--- src/rtl/result_arbiter_pkg.sv ---
// Shared types for result_write_arbiter: buffered lane entry, control FSM states
// and the pixel colour expansion used on the display port.
package result_arbiter_pkg;

    localparam int ENTRY_COL_BITS = 8;
    localparam int ENTRY_ROW_BITS = 8;

    typedef struct packed {
        logic [ENTRY_COL_BITS-1:0] col;
        logic [ENTRY_ROW_BITS-1:0] row;
        logic                      data;
    } lane_entry_t;

    typedef enum logic [1:0] {
        ST_IDLE  = 2'd0,
        ST_RUN   = 2'd1,
        ST_DRAIN = 2'd2,
        ST_DONE  = 2'd3
    } arb_state_t;

    // A binarised pixel is shown as black or white on all three channels.
    function automatic logic [2:0] pixel_rgb(input logic bit_val);
        return {3{bit_val}};
    endfunction

endpackage

--- src/rtl/lane_fifo.sv ---
// Per-lane pixel FIFO: power-of-two depth, synchronous push/pop, count-based
// full/empty so a full FIFO is distinguishable from an empty one.
module lane_fifo
    import result_arbiter_pkg::*;
#(
    parameter int DEPTH_BITS = 2
) (
    input  logic                clock,
    input  logic                reset,
    input  logic                i_push,
    input  logic                i_pop,
    input  lane_entry_t         i_entry,
    output lane_entry_t         o_entry,
    output logic                o_full,
    output logic                o_empty,
    output logic [DEPTH_BITS:0] o_count
);

    localparam int DEPTH = 1 << DEPTH_BITS;
    localparam logic [DEPTH_BITS:0] FULL_COUNT = (DEPTH_BITS + 1)'(DEPTH);

    lane_entry_t           r_mem [DEPTH];
    logic [DEPTH_BITS-1:0] r_wr_ptr;
    logic [DEPTH_BITS-1:0] r_rd_ptr;
    logic [DEPTH_BITS:0]   r_count;
    logic                  w_do_push;
    logic                  w_do_pop;

    assign o_full   = (r_count == FULL_COUNT);
    assign o_empty  = (r_count == '0);
    assign o_count  = r_count;
    assign o_entry  = r_mem[r_rd_ptr];
    assign w_do_pop = i_pop && !o_empty;
    // The pop frees a slot at the same edge, so a full lane still takes a push alongside it.
    assign w_do_push = i_push && (!o_full || w_do_pop);

    always_ff @(posedge clock) begin
        if (w_do_push) begin
            r_mem[r_wr_ptr] <= i_entry;
        end
    end

    always_ff @(posedge clock or posedge reset) begin
        if (reset) begin
            r_wr_ptr <= '0;
            r_rd_ptr <= '0;
            r_count  <= '0;
        end else begin
            if (w_do_push) begin
                r_wr_ptr <= r_wr_ptr + DEPTH_BITS'(1);
            end
            if (w_do_pop) begin
                r_rd_ptr <= r_rd_ptr + DEPTH_BITS'(1);
            end
            case ({w_do_push, w_do_pop})
                2'b10:   r_count <= r_count + (DEPTH_BITS + 1)'(1);
                2'b01:   r_count <= r_count - (DEPTH_BITS + 1)'(1);
                default: r_count <= r_count;
            endcase
        end
    end

endmodule

--- src/rtl/result_write_arbiter.sv ---
// Buffers per-lane binarised pixel writes and serialises them round-robin onto one
// display write port. Optional RESULT_PIXEL_COUNT_EN adds the oPixelCount strobe counter.
module result_write_arbiter
    import result_arbiter_pkg::*;
#(
    parameter int NUM_LANES       = 4,
    parameter int WIDTH_BITS      = ENTRY_COL_BITS,
    parameter int HEIGHT_BITS     = ENTRY_ROW_BITS,
    parameter int FIFO_DEPTH_BITS = 2
) (
    input  logic                             clock,
    input  logic                             reset,
    input  logic                             iStart,
    input  logic                             iFrameDone,
    input  logic [NUM_LANES*WIDTH_BITS-1:0]  iCol,
    input  logic [NUM_LANES*HEIGHT_BITS-1:0] iRow,
    input  logic [NUM_LANES-1:0]             iData,
    input  logic [NUM_LANES-1:0]             iWren,
    output logic [NUM_LANES-1:0]             oLaneFull,
    output logic [NUM_LANES-1:0]             oOverflow,
    output logic [HEIGHT_BITS-1:0]           oX,
    output logic [WIDTH_BITS-1:0]            oY,
    output logic [2:0]                       oR,
    output logic [2:0]                       oG,
    output logic [2:0]                       oB,
    output logic                             oWren,
    output logic                             oDrained
`ifdef RESULT_PIXEL_COUNT_EN
    ,
    output logic [WIDTH_BITS+HEIGHT_BITS:0]  oPixelCount
`endif
);

    localparam int LANE_W = $clog2(NUM_LANES);
    localparam logic [FIFO_DEPTH_BITS:0] FULL_COUNT = (FIFO_DEPTH_BITS + 1)'(1 << FIFO_DEPTH_BITS);

    arb_state_t                r_state;
    arb_state_t                w_state_next;
    logic                      w_accept_en;
    logic                      w_drained;

    logic [LANE_W-1:0]         r_rr_ptr;
    logic [LANE_W-1:0]         w_probe;
    logic [LANE_W-1:0]         w_grant_idx;
    logic                      w_grant_valid;

    logic [NUM_LANES-1:0]      w_push_req;
    logic [NUM_LANES-1:0]      w_pop;
    logic [NUM_LANES-1:0]      w_full;
    logic [NUM_LANES-1:0]      w_empty;
    logic [NUM_LANES-1:0]      w_drop;
    logic                      w_all_empty;
    lane_entry_t               w_lane_in  [NUM_LANES];
    lane_entry_t               w_lane_out [NUM_LANES];
    logic [FIFO_DEPTH_BITS:0]  w_count    [NUM_LANES];
    lane_entry_t               w_sel_entry;

    logic [NUM_LANES-1:0]      r_overflow;
    logic                      r_wren;
    logic [HEIGHT_BITS-1:0]    r_x;
    logic [WIDTH_BITS-1:0]     r_y;
    logic [2:0]                r_rgb;

    for (genvar gi = 0; gi < NUM_LANES; gi++) begin : g_lane
        assign w_push_req[gi] = iWren[gi] && w_accept_en;
        assign w_pop[gi]      = w_grant_valid && (w_grant_idx == LANE_W'(gi));
        // Only a push that meets a full lane with no pop in the same edge is lost.
        assign w_drop[gi]     = w_push_req[gi] && w_full[gi] && !w_pop[gi];
        assign w_lane_in[gi]  = '{col:  ENTRY_COL_BITS'(iCol[gi*WIDTH_BITS +: WIDTH_BITS]),
                                  row:  ENTRY_ROW_BITS'(iRow[gi*HEIGHT_BITS +: HEIGHT_BITS]),
                                  data: iData[gi]};
        assign oLaneFull[gi]  = (w_count[gi] == FULL_COUNT);

        lane_fifo #(
            .DEPTH_BITS (FIFO_DEPTH_BITS)
        ) u_fifo (
            .clock   (clock),
            .reset   (reset),
            .i_push  (w_push_req[gi]),
            .i_pop   (w_pop[gi]),
            .i_entry (w_lane_in[gi]),
            .o_entry (w_lane_out[gi]),
            .o_full  (w_full[gi]),
            .o_empty (w_empty[gi]),
            .o_count (w_count[gi])
        );
    end

    assign w_all_empty = &w_empty;
    assign w_sel_entry = w_lane_out[w_grant_idx];

    // Round-robin search: first non-empty lane at or above rr_ptr, wrapping.
    always_comb begin
        w_grant_valid = 1'b0;
        w_grant_idx   = '0;
        w_probe       = '0;
        for (int i = 0; i < NUM_LANES; i++) begin
            w_probe = r_rr_ptr + LANE_W'(i);
            if (w_accept_en && !w_grant_valid && !w_empty[w_probe]) begin
                w_grant_valid = 1'b1;
                w_grant_idx   = w_probe;
            end
        end
    end

    always_ff @(posedge clock or posedge reset) begin
        if (reset) begin
            r_state <= ST_IDLE;
        end else begin
            r_state <= w_state_next;
        end
    end

    always_comb begin
        w_state_next = r_state;
        w_accept_en  = 1'b1;
        w_drained    = 1'b0;
        case (r_state)
            ST_IDLE: begin
                if (iStart) begin
                    w_state_next = ST_RUN;
                end
            end
            ST_RUN: begin
                if (iFrameDone) begin
                    w_state_next = ST_DRAIN;
                end
            end
            ST_DRAIN: begin
                // Wait for the final strobe to leave the output register too.
                if (w_all_empty && !r_wren) begin
                    w_state_next = ST_DONE;
                end
            end
            ST_DONE: begin
                w_accept_en = 1'b0;
                w_drained   = 1'b1;
            end
            default: begin
                w_state_next = ST_IDLE;
            end
        endcase
    end

    always_ff @(posedge clock or posedge reset) begin
        if (reset) begin
            r_wren     <= 1'b0;
            r_x        <= '0;
            r_y        <= '0;
            r_rgb      <= '0;
            r_rr_ptr   <= '0;
            r_overflow <= '0;
        end else begin
            r_wren     <= w_grant_valid;
            r_overflow <= r_overflow | w_drop;
            if (w_grant_valid) begin
                r_x      <= HEIGHT_BITS'(w_sel_entry.row);
                r_y      <= WIDTH_BITS'(w_sel_entry.col);
                r_rgb    <= pixel_rgb(w_sel_entry.data);
                r_rr_ptr <= w_grant_idx + LANE_W'(1);
            end
        end
    end

`ifdef RESULT_PIXEL_COUNT_EN
    localparam int PC_W = WIDTH_BITS + HEIGHT_BITS + 1;
    logic [PC_W-1:0] r_pixel_count;

    // Advances on the edge that raises oWren, so the count already includes the visible strobe.
    always_ff @(posedge clock or posedge reset) begin
        if (reset) begin
            r_pixel_count <= '0;
        end else if (w_grant_valid && (r_pixel_count != {PC_W{1'b1}})) begin
            r_pixel_count <= r_pixel_count + PC_W'(1);
        end
    end

    assign oPixelCount = r_pixel_count;
`endif

    assign oOverflow = r_overflow;
    assign oWren     = r_wren;
    assign oX        = r_x;
    assign oY        = r_y;
    assign oR        = r_rgb;
    assign oG        = r_rgb;
    assign oB        = r_rgb;
    assign oDrained  = w_drained;

endmodule

--- config.mk ---
export PLATFORM = ihp-sg13g2
export DESIGN_NAME = result_write_arbiter
export DESIGN_NICKNAME = d
export VERILOG_FILES = /design/src/rtl/result_arbiter_pkg.sv /design/src/rtl/lane_fifo.sv /design/src/rtl/result_write_arbiter.sv
export SDC_FILE = /design/constraint.sdc
export NUM_CORES = 1
export LEC_CHECK = 0
export BUFFER_PORTS_ARGS = -buffer_cell sg13g2_buf_2
export CAP_MARGIN = 25
export CORE_MARGIN = 20
export CORE_UTILIZATION = 41
export DETAILED_ROUTE_END_ITERATION = 8
export PLACE_DENSITY_LB_ADDON = 0.25
export REMOVE_ABC_BUFFERS = 1
export SKIP_CTS_REPAIR_TIMING = 1
export SYNTH_ARGS = -nofsm -noshare
export SYNTH_HDL_FRONTEND = slang
export SYNTH_SLANG_ARGS = --single-unit
export TNS_END_PERCENT = 20
--- constraint.sdc ---
create_clock -name clock -period 2.95 [get_ports clock]
set_input_delay 0.4425 -clock clock [delete_from_list [all_inputs] [get_ports clock]]
set_output_delay 0.4425 -clock clock [all_outputs]
set_load 0.1 [all_outputs]
==> results by stage, run 1 <==
Timing:
- At the pin with the least slew margin, the transition time is 627 ps.
- Setup repair after global routing left no endpoint under its margin.
- On the final layout, the worst clock skew is 9.56 ps.
- The remaining max-slew budget at the tightest pin is 75.0%.
- The count of endpoints failing hold in the final timing report was 0.
- After layout, the minimum clock period comes to 2460 ps.
- Derived from the worst setup path, the maximum achievable clock frequency is 0.406 GHz.
- Setup violations remaining at the end of the flow were counted as 0.
- After routing, the total negative slack on setup checks comes to 0 ps.
- The max-fanout violation count is 0.
- The number of max-slew violations in the final report came to 0.
- The post-route fraction of the period consumed by the critical path is 83.5%.

Worst setup path:
- STA classifies the critical path startpoint as a flip-flop.
- In this run the worst path has a maximum fanout of 8.
- The worst stage delay on the critical path is 450 ps.
- STA classifies the critical path endpoint as a flip-flop.
- The signal on the critical path passes through nor3_2 > o21ai_1 > a221oi_1 > nand2b_1 > a21oi_2 > o21ai_1 > nor3_2 > buf_2 > mux2_1.
- Broken down by cell family, the worst path's largest delay share belongs to simple AND/OR/NAND/NOR gates.
- At the worst endpoint, the arrival time is 2670 ps.
- The critical-path cell with the highest stage delay is sg13g2_nor3_2.
- The critical path is of the reg2reg type.
- The total buffers and inverters traversed by the critical path is 1.
- For the worst setup path, the data required time is around 3200 ps.

GRT:
- The via count of the first global-routing pass is 10000.
- The number of antenna violations at the first check in global routing came to 0.
- Entering global routing, the biggest net connects 9 pins.
- Global routing consumed, over all layers together, 7.11% of the routing resources.
- The first global-routing pass estimated 73700 microns of wire.
- The total congestion overflow after global routing is 0.

CTS:
- The clock drives approximately 330 sinks.
- TritonCTS built the clock tree.
- Counting the buffers created by CTS gives 50.
- Clock-pin slew was measured on the worst setup and hold paths at 30 ps.
- The clock latency of the later-clocked register in the worst-skew pair is 330 ps.
- The clock tree synthesis step divided the H-tree into 3 levels.
- The buffer levels on the longest clock path is 3.
- The clock root buffer is sg13g2_buf_8.

Floorplanning:
- The floorplan step set the die width to 301 microns.
- The flow inserted 0 tap cells.
- The floorplan has 68 rows.
- The floorplan step defined a die boundary enclosing 90800 sq um.
- From bottom edge to top edge, the die measures 301 microns.
- The boundary pin count is between 100 and 150.
- The effective utilization at floorplan is a little over two fifths.
- The placeable core area is 67100 sq um.

Synth:
- The number of distinct library cells after synthesis is 38.
- For this run, the number of Yosys warnings is 1.
- For this run, the leading register cell type out of synthesis is sg13g2_dfrbpq_1.
- Synthesis inferred 326 register bits.
- Averaged over all synthesized cells, the footprint is roughly 26 sq um.
- The synthesized area is 28000 sq um.
- The area fraction of the dominant cell type after synthesis is between 50% and 60%.
- Yosys attributes the largest share of cell area to sg13g2_dfrbpq_1 57%, sg13g2_mux2_1 18%, sg13g2_mux4_1 8.3%.
- Of all cell types, the one taking the most synthesized area is sg13g2_dfrbpq_1.
- After synthesis, flip-flops and latches occupy approximately 57% of the total area.
- The count of mapped cells out of synthesis is between 1000 and 1500.

Detailed routing:
- After detailed routing, the number of vias per cell comes to slightly below 6.
- Detailed routing placed a total of 279 microns of wire on Metal4.
- The wire length after detailed routing is 49400 microns.
- In this run the remaining antenna-violating nets after routing total 0.
- The remaining design rule violation count is 0.
- The first routing iteration left 423 violations.
- The first detailed-routing pass took 4 iterations.
- The sum of routed wire segments on Metal2 is 25700 microns.
- The total vias in the final route is 8924.
- Dividing the detail-routed wire length by the instance count gives 32.9 microns.
- The Metal3 wirelength from detailed routing is about 23000 microns.

Power:
- The highest ir drop seen on vdd is 6.64 mV.
- The areal power density over the cells is 625 nW/um^2.
- The leakage power of the design is ~2400 nW.

Cells and area:
- The number of antenna diodes is 0.
- Of the cells placed in the final design, the portion with a size suffix greater than 1 is roughly 15%.
- At the end of the flow the core is filled with cells to 48.6%.
- In the final design database the tool counted 1571 nets.
- The layout-stage area growth over the synthesis result is 16.5%.

Placed design:
- Routability-driven placement finished with a final weighted congestion of 0.476.
- The post-detailed-placement half-perimeter wirelength is 37700 microns.
- The count of buffers from port buffering is 110.

Min path:
- The worst hold-check path type is reg2reg.

Job:
- The max-cap violation count is 0.

Outcome:
- The run finished with clean final reports.
==> cell type report <==
cell class,instances,area [sq um]
Clock buffer,57,2390
Clock inverter,1,7.26
Fill cell,3630,34500
Inverter,22,123
Multi-Input combinational cell,628,10500
Sequential cell,326,16000
Tie cell,272,1970
Timing Repair Buffer,195,1640
==> stage by stage <==
stage | setup slack [ps] | hold WS [ps] | power (mW) | cells | instance area [sq um]
after CTS | 488 | 282 | 20.5 | 1501 | 32600
after global routing | 277 | 292 | 21.3 | 1501 | 32600
after detailed placement | 495 | 275 | 16.6 | 1443 | 30200
final | 487 | 278 | 20.4 | 1501 | 32600
after floorplan | -314 | 270 | 14.8 | 1248 | 28600
after global placement | 640 | 275 | 16.5 | 1443 | 30200
==> cells by family (layout without fill, tap and decap cells) <==
family	Yosys count	in the layout	share of synthesized area (%)
AND/OR/NAND/NOR	141	141	4.89
flip-flops	326	326	57.0
buffers and inverters	116	275	5.37
other	1	272	0.0259
XOR/XNOR	27	27	1.40
AO/OA/AOI/OAI	105	105	3.83
multiplexers	355	355	27.5
==> final timing paths <==
check,startpoint,end,slack [ps],depth (start not counted)
min in group asynchronous,reset,oOverflow[1],430,2
worst max register to register,g_lane[2].u_fifo.o_count[0],g_lane[3].u_fifo.r_mem[1][8],490,9
worst min register to register,oOverflow[1],oOverflow[1],280,1
worst min-delay path,oOverflow[1],oOverflow[1],280,1
max in group asynchronous,reset,oY[7],1780,5
worst max-delay path,g_lane[2].u_fifo.o_count[0],g_lane[3].u_fifo.r_mem[1][8],490,9
==> report_power, final <==
part	switching (mW)	internal (mW)
registers	0.913	9.11
logic	3.21	3.28
clock network	1.32	2.57
==> state kept, by name, summed over array words and instances (netlist names) <==
| name | count |
|---|---|
| oX | 8 |
| g_lane.u_fifo.o_count | 12 |
| g_lane.u_fifo.r_mem | 272 |
| oOverflow | 4 |
| r_rr_ptr | 2 |
| g_lane.u_fifo.r_wr_ptr | 8 |
| g_lane.u_fifo.r_rd_ptr | 8 |
| oB | 1 |
| oWren | 1 |
| oY | 8 |
| r_state | 2 |
==> per-layer routing <==
metal	up-vias	part of all wire (%)	global-route usage (%)
Metal4	4	0.56	0
Metal2	4056	52	16.8
Metal3	77	47	12.1
Metal1	4787	-	-
Metal5	-	0.024	0
==> cell usage in the layout, fill, tap and decap left out, types with 9 or more instances in the layout <==
cell type / synthesis / routed
sg13g2_dfrbpq_1: 326 / 326
sg13g2_mux2_1: 279 / 279
sg13g2_tiehi: 1 / 272
sg13g2_buf_2: 6 / 121
sg13g2_buf_1: 41 / 73
sg13g2_mux4_1: 61 / 61
sg13g2_buf_16: 5 / 48
sg13g2_a21oi_1: 36 / 36
sg13g2_and2_1: 28 / 28
sg13g2_o21ai_1: 27 / 27
sg13g2_a22oi_1: 26 / 26
sg13g2_nand2_1: 24 / 24
sg13g2_nor2_1: 24 / 24
sg13g2_xnor2_1: 22 / 22
sg13g2_inv_1: 20 / 20
sg13g2_nor3_2: 16 / 16
sg13g2_mux2_2: 15 / 15
sg13g2_nor2b_1: 14 / 14
sg13g2_buf_8: 21 / 9
==> cells in the mapped netlist, drive strengths merged (22+ instances only) <==
cell	n
and2	29
inv	22
buf	94
mux4	61
o21ai	27
a22oi	26
xnor2	22
nand2	24
a21oi	37
nor2	24
dfrbpq	326
mux2	294
Note: power is estimated with default switching activity, not from simulation.
==> inputs of run 2 (changes only) <==
==> constraint.sdc (replaced) <==
create_clock -name clock -period 2.2 [get_ports clock]
set_input_delay 0.33 -clock clock [delete_from_list [all_inputs] [get_ports clock]]
set_output_delay 0.33 -clock clock [all_outputs]
set_load 0.1 [all_outputs]
==> run 2 against run 1 <==
Compared with the run above: register-to-register slack worse by 380 ps; combinational power grew 37%; first-iteration DRC count down 22%; critical endpoint is now g_lane[1].u_fifo.r_mem[1][11].
==> results by stage, run 2 (same netlist as run 1, synthesis figures left out) <==
CTS:
- The clock latency of the later-clocked register in the worst-skew pair is 320 ps (was 330 ps).
- The clock transition at the registers of the reported paths is 30 ps (about the same).
- The clock sink count was 326 (unchanged).
- The number of buffers inserted during clock tree synthesis is 50 (unchanged).
- The clock tree from TritonCTS is done (unchanged).
- The count of H-tree levels built during CTS is 3 (unchanged).
- The clock root buffer is sg13g2_buf_8 (unchanged).
- The buffer levels on the longest clock path is 3 (unchanged).

Outcome:
- Outcome: complete, no violations (unchanged).

Detailed routing:
- The number of nets with antenna violations after routing was 0 (unchanged).
- The iteration count of the initial detailed-routing pass is 4 (unchanged).
- The number of violations reported at the end of detailed-routing iteration 0 is 332 (was 423).
- The wire length after detailed routing came to 49500 microns (was 49400 microns).
- The average vias per placed instance is 5.95 (about the same).
- The average wire per standard cell is 32.4 microns (was 32.9 microns).
- The remaining design rule violation count was 0 (unchanged).
- The total vias in the final route is 9084 (was 8924).

Timing:
- The accumulated negative setup slack is 0 ps (unchanged).
- The shortest clock period the worst path allows after layout is 2100 ps (was 2460 ps).
- The highest achievable clock rate was 0.477 GHz (was 0.406 GHz).
- The number of max-slew violations in the final report is 0 (unchanged).
- The remaining max-slew budget at the tightest pin was 83.7% (was 75.0%).
- The post-route clock skew is 10.6 ps (was 9.56 ps).
- The post-route fraction of the period consumed by the critical path is 95.3% (was 83.5%).
- The number of endpoints failing setup at the final stage is 0 (unchanged).
- The actual slew at the worst max-slew pin was 410 ps (was 627 ps).
- The max-fanout violation count came to 0 (unchanged).
- The final worst slack is 103 ps (was 487 ps).
- The count of endpoints failing hold in the final timing report is 0 (unchanged).
- RSZ-0062 raised after global routing: true (was false).

Min path:
- The launch instance of the worst min-delay path is iFrameDone (was oOverflow[1]).
- The end point of the worst hold path was r_state[1] (was oOverflow[1]).
- The worst hold-check path type was in2reg (was reg2reg).
- The worst hold path stage count is 3 (was 1).

Worst setup path:
- The kind of start point of the critical path is a flip-flop (unchanged).
- The end of the worst register-to-register path is g_lane[1].u_fifo.r_mem[1][11] (was g_lane[3].u_fifo.r_mem[1][8]).
- The data required time of the worst path came to 2400 ps (was 3150 ps).
- The start of the worst register-to-register path is g_lane[2].u_fifo.o_count[0] (unchanged).
- The count of cells along the worst register-to-register path is 9 (unchanged).
- The critical-path maximum fanout is 6 (was 8).
- The worst setup path category is reg2reg (unchanged).
- The category of the worst setup path capture point is a flip-flop (unchanged).
- The register-to-register setup slack is 100 ps (was 490 ps).
- The data arrival time at the worst-slack endpoint is 2290 ps (was 2670 ps).

Cells and area:
- The number of antenna diodes is 0 (unchanged).
- The number of flip-flops in the largest register is 272 (unchanged).
- The share of layout cells above drive strength 1 is 16.5% (was 14.6%).
- The final-layout fill cell count is 3609 (was 3630).
- The most common cell after layout, fill and taps aside is sg13g2_dfrbpq_1 (unchanged).
- The layout-stage area growth over the synthesis result was 17.9% (was 16.5%).
- The final net count is 1597 (was 1571).
- The register with the highest flop count is g_lane.u_fifo.r_mem (unchanged).
- The post-layout instance count excluding filler cells came to 1527 (was 1501).
- Most frequent cells in the layout: 326 x sg13g2_dfrbpq_1, 279 x sg13g2_mux2_1, 272 x sg13g2_tiehi (unchanged).

Power:
- The areal power density over the cells is 834 nW/um^2 (was 625 nW/um^2).
- The total power is 27.5 mW (was 20.4 mW).
- The leakage power of the design is 2370 nW (was 2390 nW).
- The relative contribution of the clock network to total power was 18.9% (was 19.1%).
- The internal power consumption is 20.2 mW (was 15.0 mW).
- The fraction of power spent switching nets came to 26.6% (was 26.7%).
- The highest ir drop seen on vdd is 9.83 mV (was 6.64 mV).
- The net switching power came to 7.32 mW (was 5.45 mW).
- The proportion of power drawn by flip-flops and latches came to 48.9% (was 49.1%).
- The power share of the combinational group is 32.2% (was 31.8%).

GRT:
- The maximum number of pins on one net before global-route repair is 9 (unchanged).
- The via count of the first global-routing pass is 10100 (was 10000).
- The global-route wire length before repair came to 73500 microns (was 73700 microns).
- The total congestion overflow after global routing was 0 (unchanged).
- The aggregate global-route resource usage came to 7.08% (was 7.11%).
- The number of antenna violations at the first check in global routing came to 0 (unchanged).

Floorplanning:
- The well tap count is 0 (unchanged).
- The boundary pin count came to 111 (unchanged).
- The number of placement rows was 68 (unchanged).
- The floorplan die area is 90800 sq um (unchanged).
- The floorplan die height was 301 microns (unchanged).
- The effective utilization at floorplan came to 41.7% (unchanged).
- The horizontal die dimension was 301 microns (unchanged).
- The placeable core area is 67100 sq um (unchanged).

Placed design:
- The setup slack at placement is 43.2 ps (was 495 ps).
- The number of placed instances, taps included was 1461 (was 1443).
- The global placement routability congestion is 0.476 (about the same).
- The post-detailed-placement half-perimeter wirelength is 38700 microns (was 37700 microns).
- The count of buffers from port buffering is 110 (unchanged).

Job:
- The max-cap violation count is 0 (unchanged).
## run 2: cell types whose count changed in the layout (fill, tap and decap cells not counted), moves of 5 or more
cell	previous run	this run
sg13g2_buf_2	121	138
sg13g2_buf_4	1	8
sg13g2_buf_8	9	16
sg13g2_buf_1	73	68
## run 2: cell type report
cell class	instances	area (sq um)	area share, %
Sequential cell	326	16000	48.4
Multi-Input combinational cell	628	10500	31.9
Clock buffer	57	2390	7.24
Clock inverter	1	7.26	0.0220
Timing Repair Buffer	221	2030	6.14
Inverter	22	123	0.374
Tie cell	272	1970	5.98
## run 2: stage by stage
| step | hold WS [ps] | area (sq um) | utilization, % |
|---|---|---|---|
| 6_report | 213 | 33000 | 49.2 |
| 5_1_grt | 170 | 33000 | 49.2 |
| 4_1_cts | 175 | 32900 | 49.0 |
| 3_5_place_dp | 284 | 30500 | 45.4 |
| 3_3_place_gp | 274 | 30500 | 45.4 |
| 2_1_floorplan | 270 | 28600 | - |
## run 2: worst max-delay path by stage
stage | from | endpoint | slack, ps | cells after the start
2_1_floorplan | oB[0] | oB[0] | -1060 | 2
3_3_place_gp | g_lane[2].u_fifo.o_count[0] | g_lane[1].u_fifo.r_mem[2][2] | 30 | 9
3_5_place_dp | g_lane[2].u_fifo.o_count[0] | g_lane[1].u_fifo.r_mem[2][2] | 40 | 9
4_1_cts | g_lane[2].u_fifo.o_count[0] | g_lane[1].u_fifo.r_mem[2][2] | -10 | 9
5_1_grt | g_lane[3].u_fifo.o_count[0] | g_lane[2].u_fifo.r_mem[0][4] | -30 | 11
6_report | g_lane[2].u_fifo.o_count[0] | g_lane[1].u_fifo.r_mem[1][11] | 100 | 9
## run 2: critical path, cell delays in order, from the launching register on
cell and delay [ps]:
sg13g2_dfrbpq_1 220, sg13g2_nor3_2 230, sg13g2_o21ai_1 100, sg13g2_a221oi_1 220, sg13g2_nor2b_2 210, sg13g2_o21ai_1 130, sg13g2_and2_2 160, sg13g2_nor3_2 290
sg13g2_buf_2 210, sg13g2_mux2_1 180
## run 2: metal layers
| layer | GRT usage (%) | routed length [microns] | up-vias |
|---|---|---|---|
| Metal5 | 0 | 0 | - |
| Metal4 | 0.0662 | 752 | 0 |
| Metal3 | 12.6 | 24300 | 70 |
| Metal2 | 15.9 | 24400 | 4187 |
| Metal1 | - | - | 4827 |
## run 2: power by group through the flow
stage / Clock, mW / Combinational, mW / Sequential (mW)
detailed placement: 0 / 8.86 / 13.6
CTS: 5.26 / 8.92 / 13.5
finish: 5.21 / 8.86 / 13.5
global placement: 0 / 8.79 / 13.5
global route: 5.46 / 9.56 / 13.7
floorplan: 0 / 5.59 / 14.1
==> inputs of run 3 (changes only) <==
==> constraint.sdc (replaced) <==
create_clock -name clock -period 2.29 [get_ports clock]
set_input_delay 0.3435 -clock clock [delete_from_list [all_inputs] [get_ports clock]]
set_output_delay 0.3435 -clock clock [all_outputs]
set_load 0.1 [all_outputs]
==> run 3 against run 2 <==
Compared with the run above: global-route usage hardly changed; critical path depth increased by 2; fmax fell by 1.4%; non-clock buffer count decreased by 9; utilization decreased by 0.19 points; setup slack better by 61 ps; sequential cell count did not move; clock skew shrank 2.3 ps; critical path type unchanged; largest cell class unchanged.
==> results by stage, run 3 (same netlist as run 1, synthesis figures left out) <==
Detailed routing:
- The average wire per standard cell is 32.4 microns (about the same).
- The remaining design rule violation count is 0 (unchanged).
- The number of violations reported at the end of detailed-routing iteration 0 is 359 (was 332).
- The average vias per placed instance is 5.86 (was 5.95).
- The total vias in the final route is 8893 (was 9084).
- The wire length after detailed routing came to 49200 microns (was 49500 microns).
- The number of nets with antenna violations after routing came to 0 (unchanged).
- The iteration count of the initial detailed-routing pass was 4 (unchanged).

Cells and area:
- The final-layout fill cell count is 3679 (was 3609).
- The layout-stage area growth over the synthesis result was 17.5% (was 17.9%).
- The share of layout cells above drive strength 1 is 15.5% (was 16.5%).
- The final net count came to 1588 (was 1597).
- The most common cell after layout, fill and taps aside is sg13g2_dfrbpq_1 (unchanged).
- Most frequent cells in the layout: 326 x sg13g2_dfrbpq_1, 279 x sg13g2_mux2_1, 272 x sg13g2_tiehi (unchanged).
- The number of flip-flops in the largest register is 272 (unchanged).
- The final core utilization is 49.0% (was 49.2%).
- The number of antenna diodes came to 0 (unchanged).
- The cell area after layout is 32900 sq um (was 33000 sq um).
- The post-layout instance count excluding filler cells is 1518 (was 1527).
- The register with the highest flop count is g_lane.u_fifo.r_mem (unchanged).

GRT:
- The maximum number of pins on one net before global-route repair is 9 (unchanged).
- The total congestion overflow after global routing is 0 (unchanged).
- The global-route wire length before repair is 73800 microns (was 73500 microns).
- The number of antenna violations at the first check in global routing is 0 (unchanged).
- The via count of the first global-routing pass is 10100 (about the same).
- The aggregate global-route resource usage is 7.13% (was 7.08%).

Floorplanning:
- The horizontal die dimension came to 301 microns (unchanged).
- The number of placement rows is 68 (unchanged).
- The well tap count is 0 (unchanged).
- The floorplan die height is 301 microns (unchanged).
- The boundary pin count is 111 (unchanged).
- The floorplan die area is 90800 sq um (unchanged).
- The placeable core area was 67100 sq um (unchanged).
- The effective utilization at floorplan is 41.7% (unchanged).

Power:
- The highest ir drop seen on vdd is 13.4 mV (was 9.83 mV).
- The leakage power of the design is 2360 nW (was 2370 nW).
- The proportion of power drawn by flip-flops and latches came to 49.0% (was 48.9%).
- The power share of the combinational group came to 32.0% (was 32.2%).
- The net switching power is 6.97 mW (was 7.32 mW).
- The relative contribution of the clock network to total power is 19.0% (was 18.9%).
- The areal power density over the cells came to 801 nW/um^2 (was 834 nW/um^2).
- The fraction of power spent switching nets was 26.5% (was 26.6%).
- The internal power consumption is 19.4 mW (was 20.2 mW).
- The total power is 26.3 mW (was 27.5 mW).

Timing:
- RSZ-0062 raised after global routing: true (unchanged).
- The post-route clock skew is 8.25 ps (was 10.6 ps).
- The max-fanout violation count is 0 (unchanged).
- The number of max-slew violations in the final report was 0 (unchanged).
- The actual slew at the worst max-slew pin is 423 ps (was 410 ps).
- The shortest clock period the worst path allows after layout was 2130 ps (was 2100 ps).
- The highest achievable clock rate was 0.470 GHz (was 0.477 GHz).
- The accumulated negative setup slack came to 0 ps (unchanged).
- The count of endpoints failing hold in the final timing report was 0 (unchanged).
- The final worst slack is 164 ps (was 103 ps).
- The number of endpoints failing setup at the final stage is 0 (unchanged).
- The post-route fraction of the period consumed by the critical path is 92.8% (was 95.3%).
- The worst hold margin is 218 ps (was 213 ps).
- The remaining max-slew budget at the tightest pin is 83.1% (was 83.7%).

Job:
- The max-cap violation count is 0 (unchanged).

Worst setup path:
- The start of the worst register-to-register path was r_state[0] (was g_lane[2].u_fifo.o_count[0]).
- The category of the worst setup path capture point is a flip-flop (unchanged).
- The end of the worst register-to-register path is g_lane[2].u_fifo.r_mem[3][4] (was g_lane[1].u_fifo.r_mem[1][11]).
- The kind of start point of the critical path was a flip-flop (unchanged).
- The data arrival time at the worst-slack endpoint is 2330 ps (was 2290 ps).
- The worst setup path category is reg2reg (unchanged).
- The critical-path maximum fanout was 7 (was 6).
- The data required time of the worst path is 2490 ps (was 2400 ps).
- The register-to-register setup slack came to 160 ps (was 100 ps).
- The count of cells along the worst register-to-register path came to 11 (was 9).

Min path:
- The end point of the worst hold path is r_state[1] (unchanged).
- The worst hold-check path type is in2reg (unchanged).
- The worst hold path stage count is 3 (unchanged).
- The launch instance of the worst min-delay path is iFrameDone (unchanged).

CTS:
- The clock transition at the registers of the reported paths came to 30 ps (about the same).
- The clock root buffer is sg13g2_buf_8 (unchanged).
- The clock sink count is 326 (unchanged).
- The clock latency of the later-clocked register in the worst-skew pair is 320 ps (about the same).
- The clock tree from TritonCTS is done (unchanged).
- The buffer levels on the longest clock path is 3 (unchanged).
- The number of buffers inserted during clock tree synthesis is 50 (unchanged).
- The count of H-tree levels built during CTS is 3 (unchanged).

Placed design:
- The number of placed instances, taps included came to 1460 (was 1461).
- The count of buffers from port buffering came to 110 (unchanged).
- The placed standard-cell area is 30500 sq um (about the same).
- The setup slack at placement is 175 ps (was 43.2 ps).
- The global placement routability congestion was 0.484 (was 0.476).
- The post-detailed-placement half-perimeter wirelength is 38300 microns (was 38700 microns).

Outcome:
- Outcome: complete, no violations (unchanged).
run 3: final cells by class:
class,count,area (sq um),area share (%)
multi-input cells,628,10500,32.0
inverters,22,123,0.375
tie cells,272,1970,6.00
flip-flops and latches,326,16000,48.6
repair buffers,212,1890,5.74
clock inverters,1,7.26,0.0221
clock buffers,57,2390,7.27
run 3: worst max path at each step:
stage               cells past startpoint                            end  slack [ps]                         from
global route                           11   g_lane[2].u_fifo.r_mem[3][4]         -50                   r_state[0]
detailed placement                      9   g_lane[3].u_fifo.r_mem[0][7]         180  g_lane[2].u_fifo.o_count[0]
floorplan                               2                          oB[0]        -970                        oB[0]
global placement                        9  g_lane[3].u_fifo.r_mem[0][16]         200  g_lane[2].u_fifo.o_count[0]
finish                                 11   g_lane[2].u_fifo.r_mem[3][4]         160                   r_state[0]
CTS                                     9   g_lane[3].u_fifo.r_mem[0][7]         140  g_lane[2].u_fifo.o_count[0]
run 3: power groups by stage:
stage | logic (mW) | clock network [mW] | registers, mW
finish | 8.42 | 5.00 | 12.9
global route | 9.12 | 5.27 | 13.2
CTS | 8.54 | 5.07 | 12.9
detailed placement | 8.48 | 0 | 13.0
global placement | 8.43 | 0 | 13.0
floorplan | 5.37 | 0 | 13.6
run 3: metal layers:
metal | vias to the layer above | global-route usage, % | routed length [microns]
Metal1 | 4812 | - | -
Metal3 | 83 | 12.4 | 23600
Metal5 | - | 0 | 0
Metal4 | 0 | 0.284 | 1300
Metal2 | 3998 | 16.2 | 24200
run 3: critical path, cell delays in order (launching register included):
cell and delay, ps:
sg13g2_dfrbpq_1 200, sg13g2_nand2_1 200, sg13g2_inv_2 110, sg13g2_nor2_1 60
sg13g2_a221oi_1 210, sg13g2_nor2b_2 100, sg13g2_nor3_2 90, sg13g2_o21ai_1 160
sg13g2_buf_2 160, sg13g2_nor3_2 310, sg13g2_buf_2 210, sg13g2_mux2_1 180
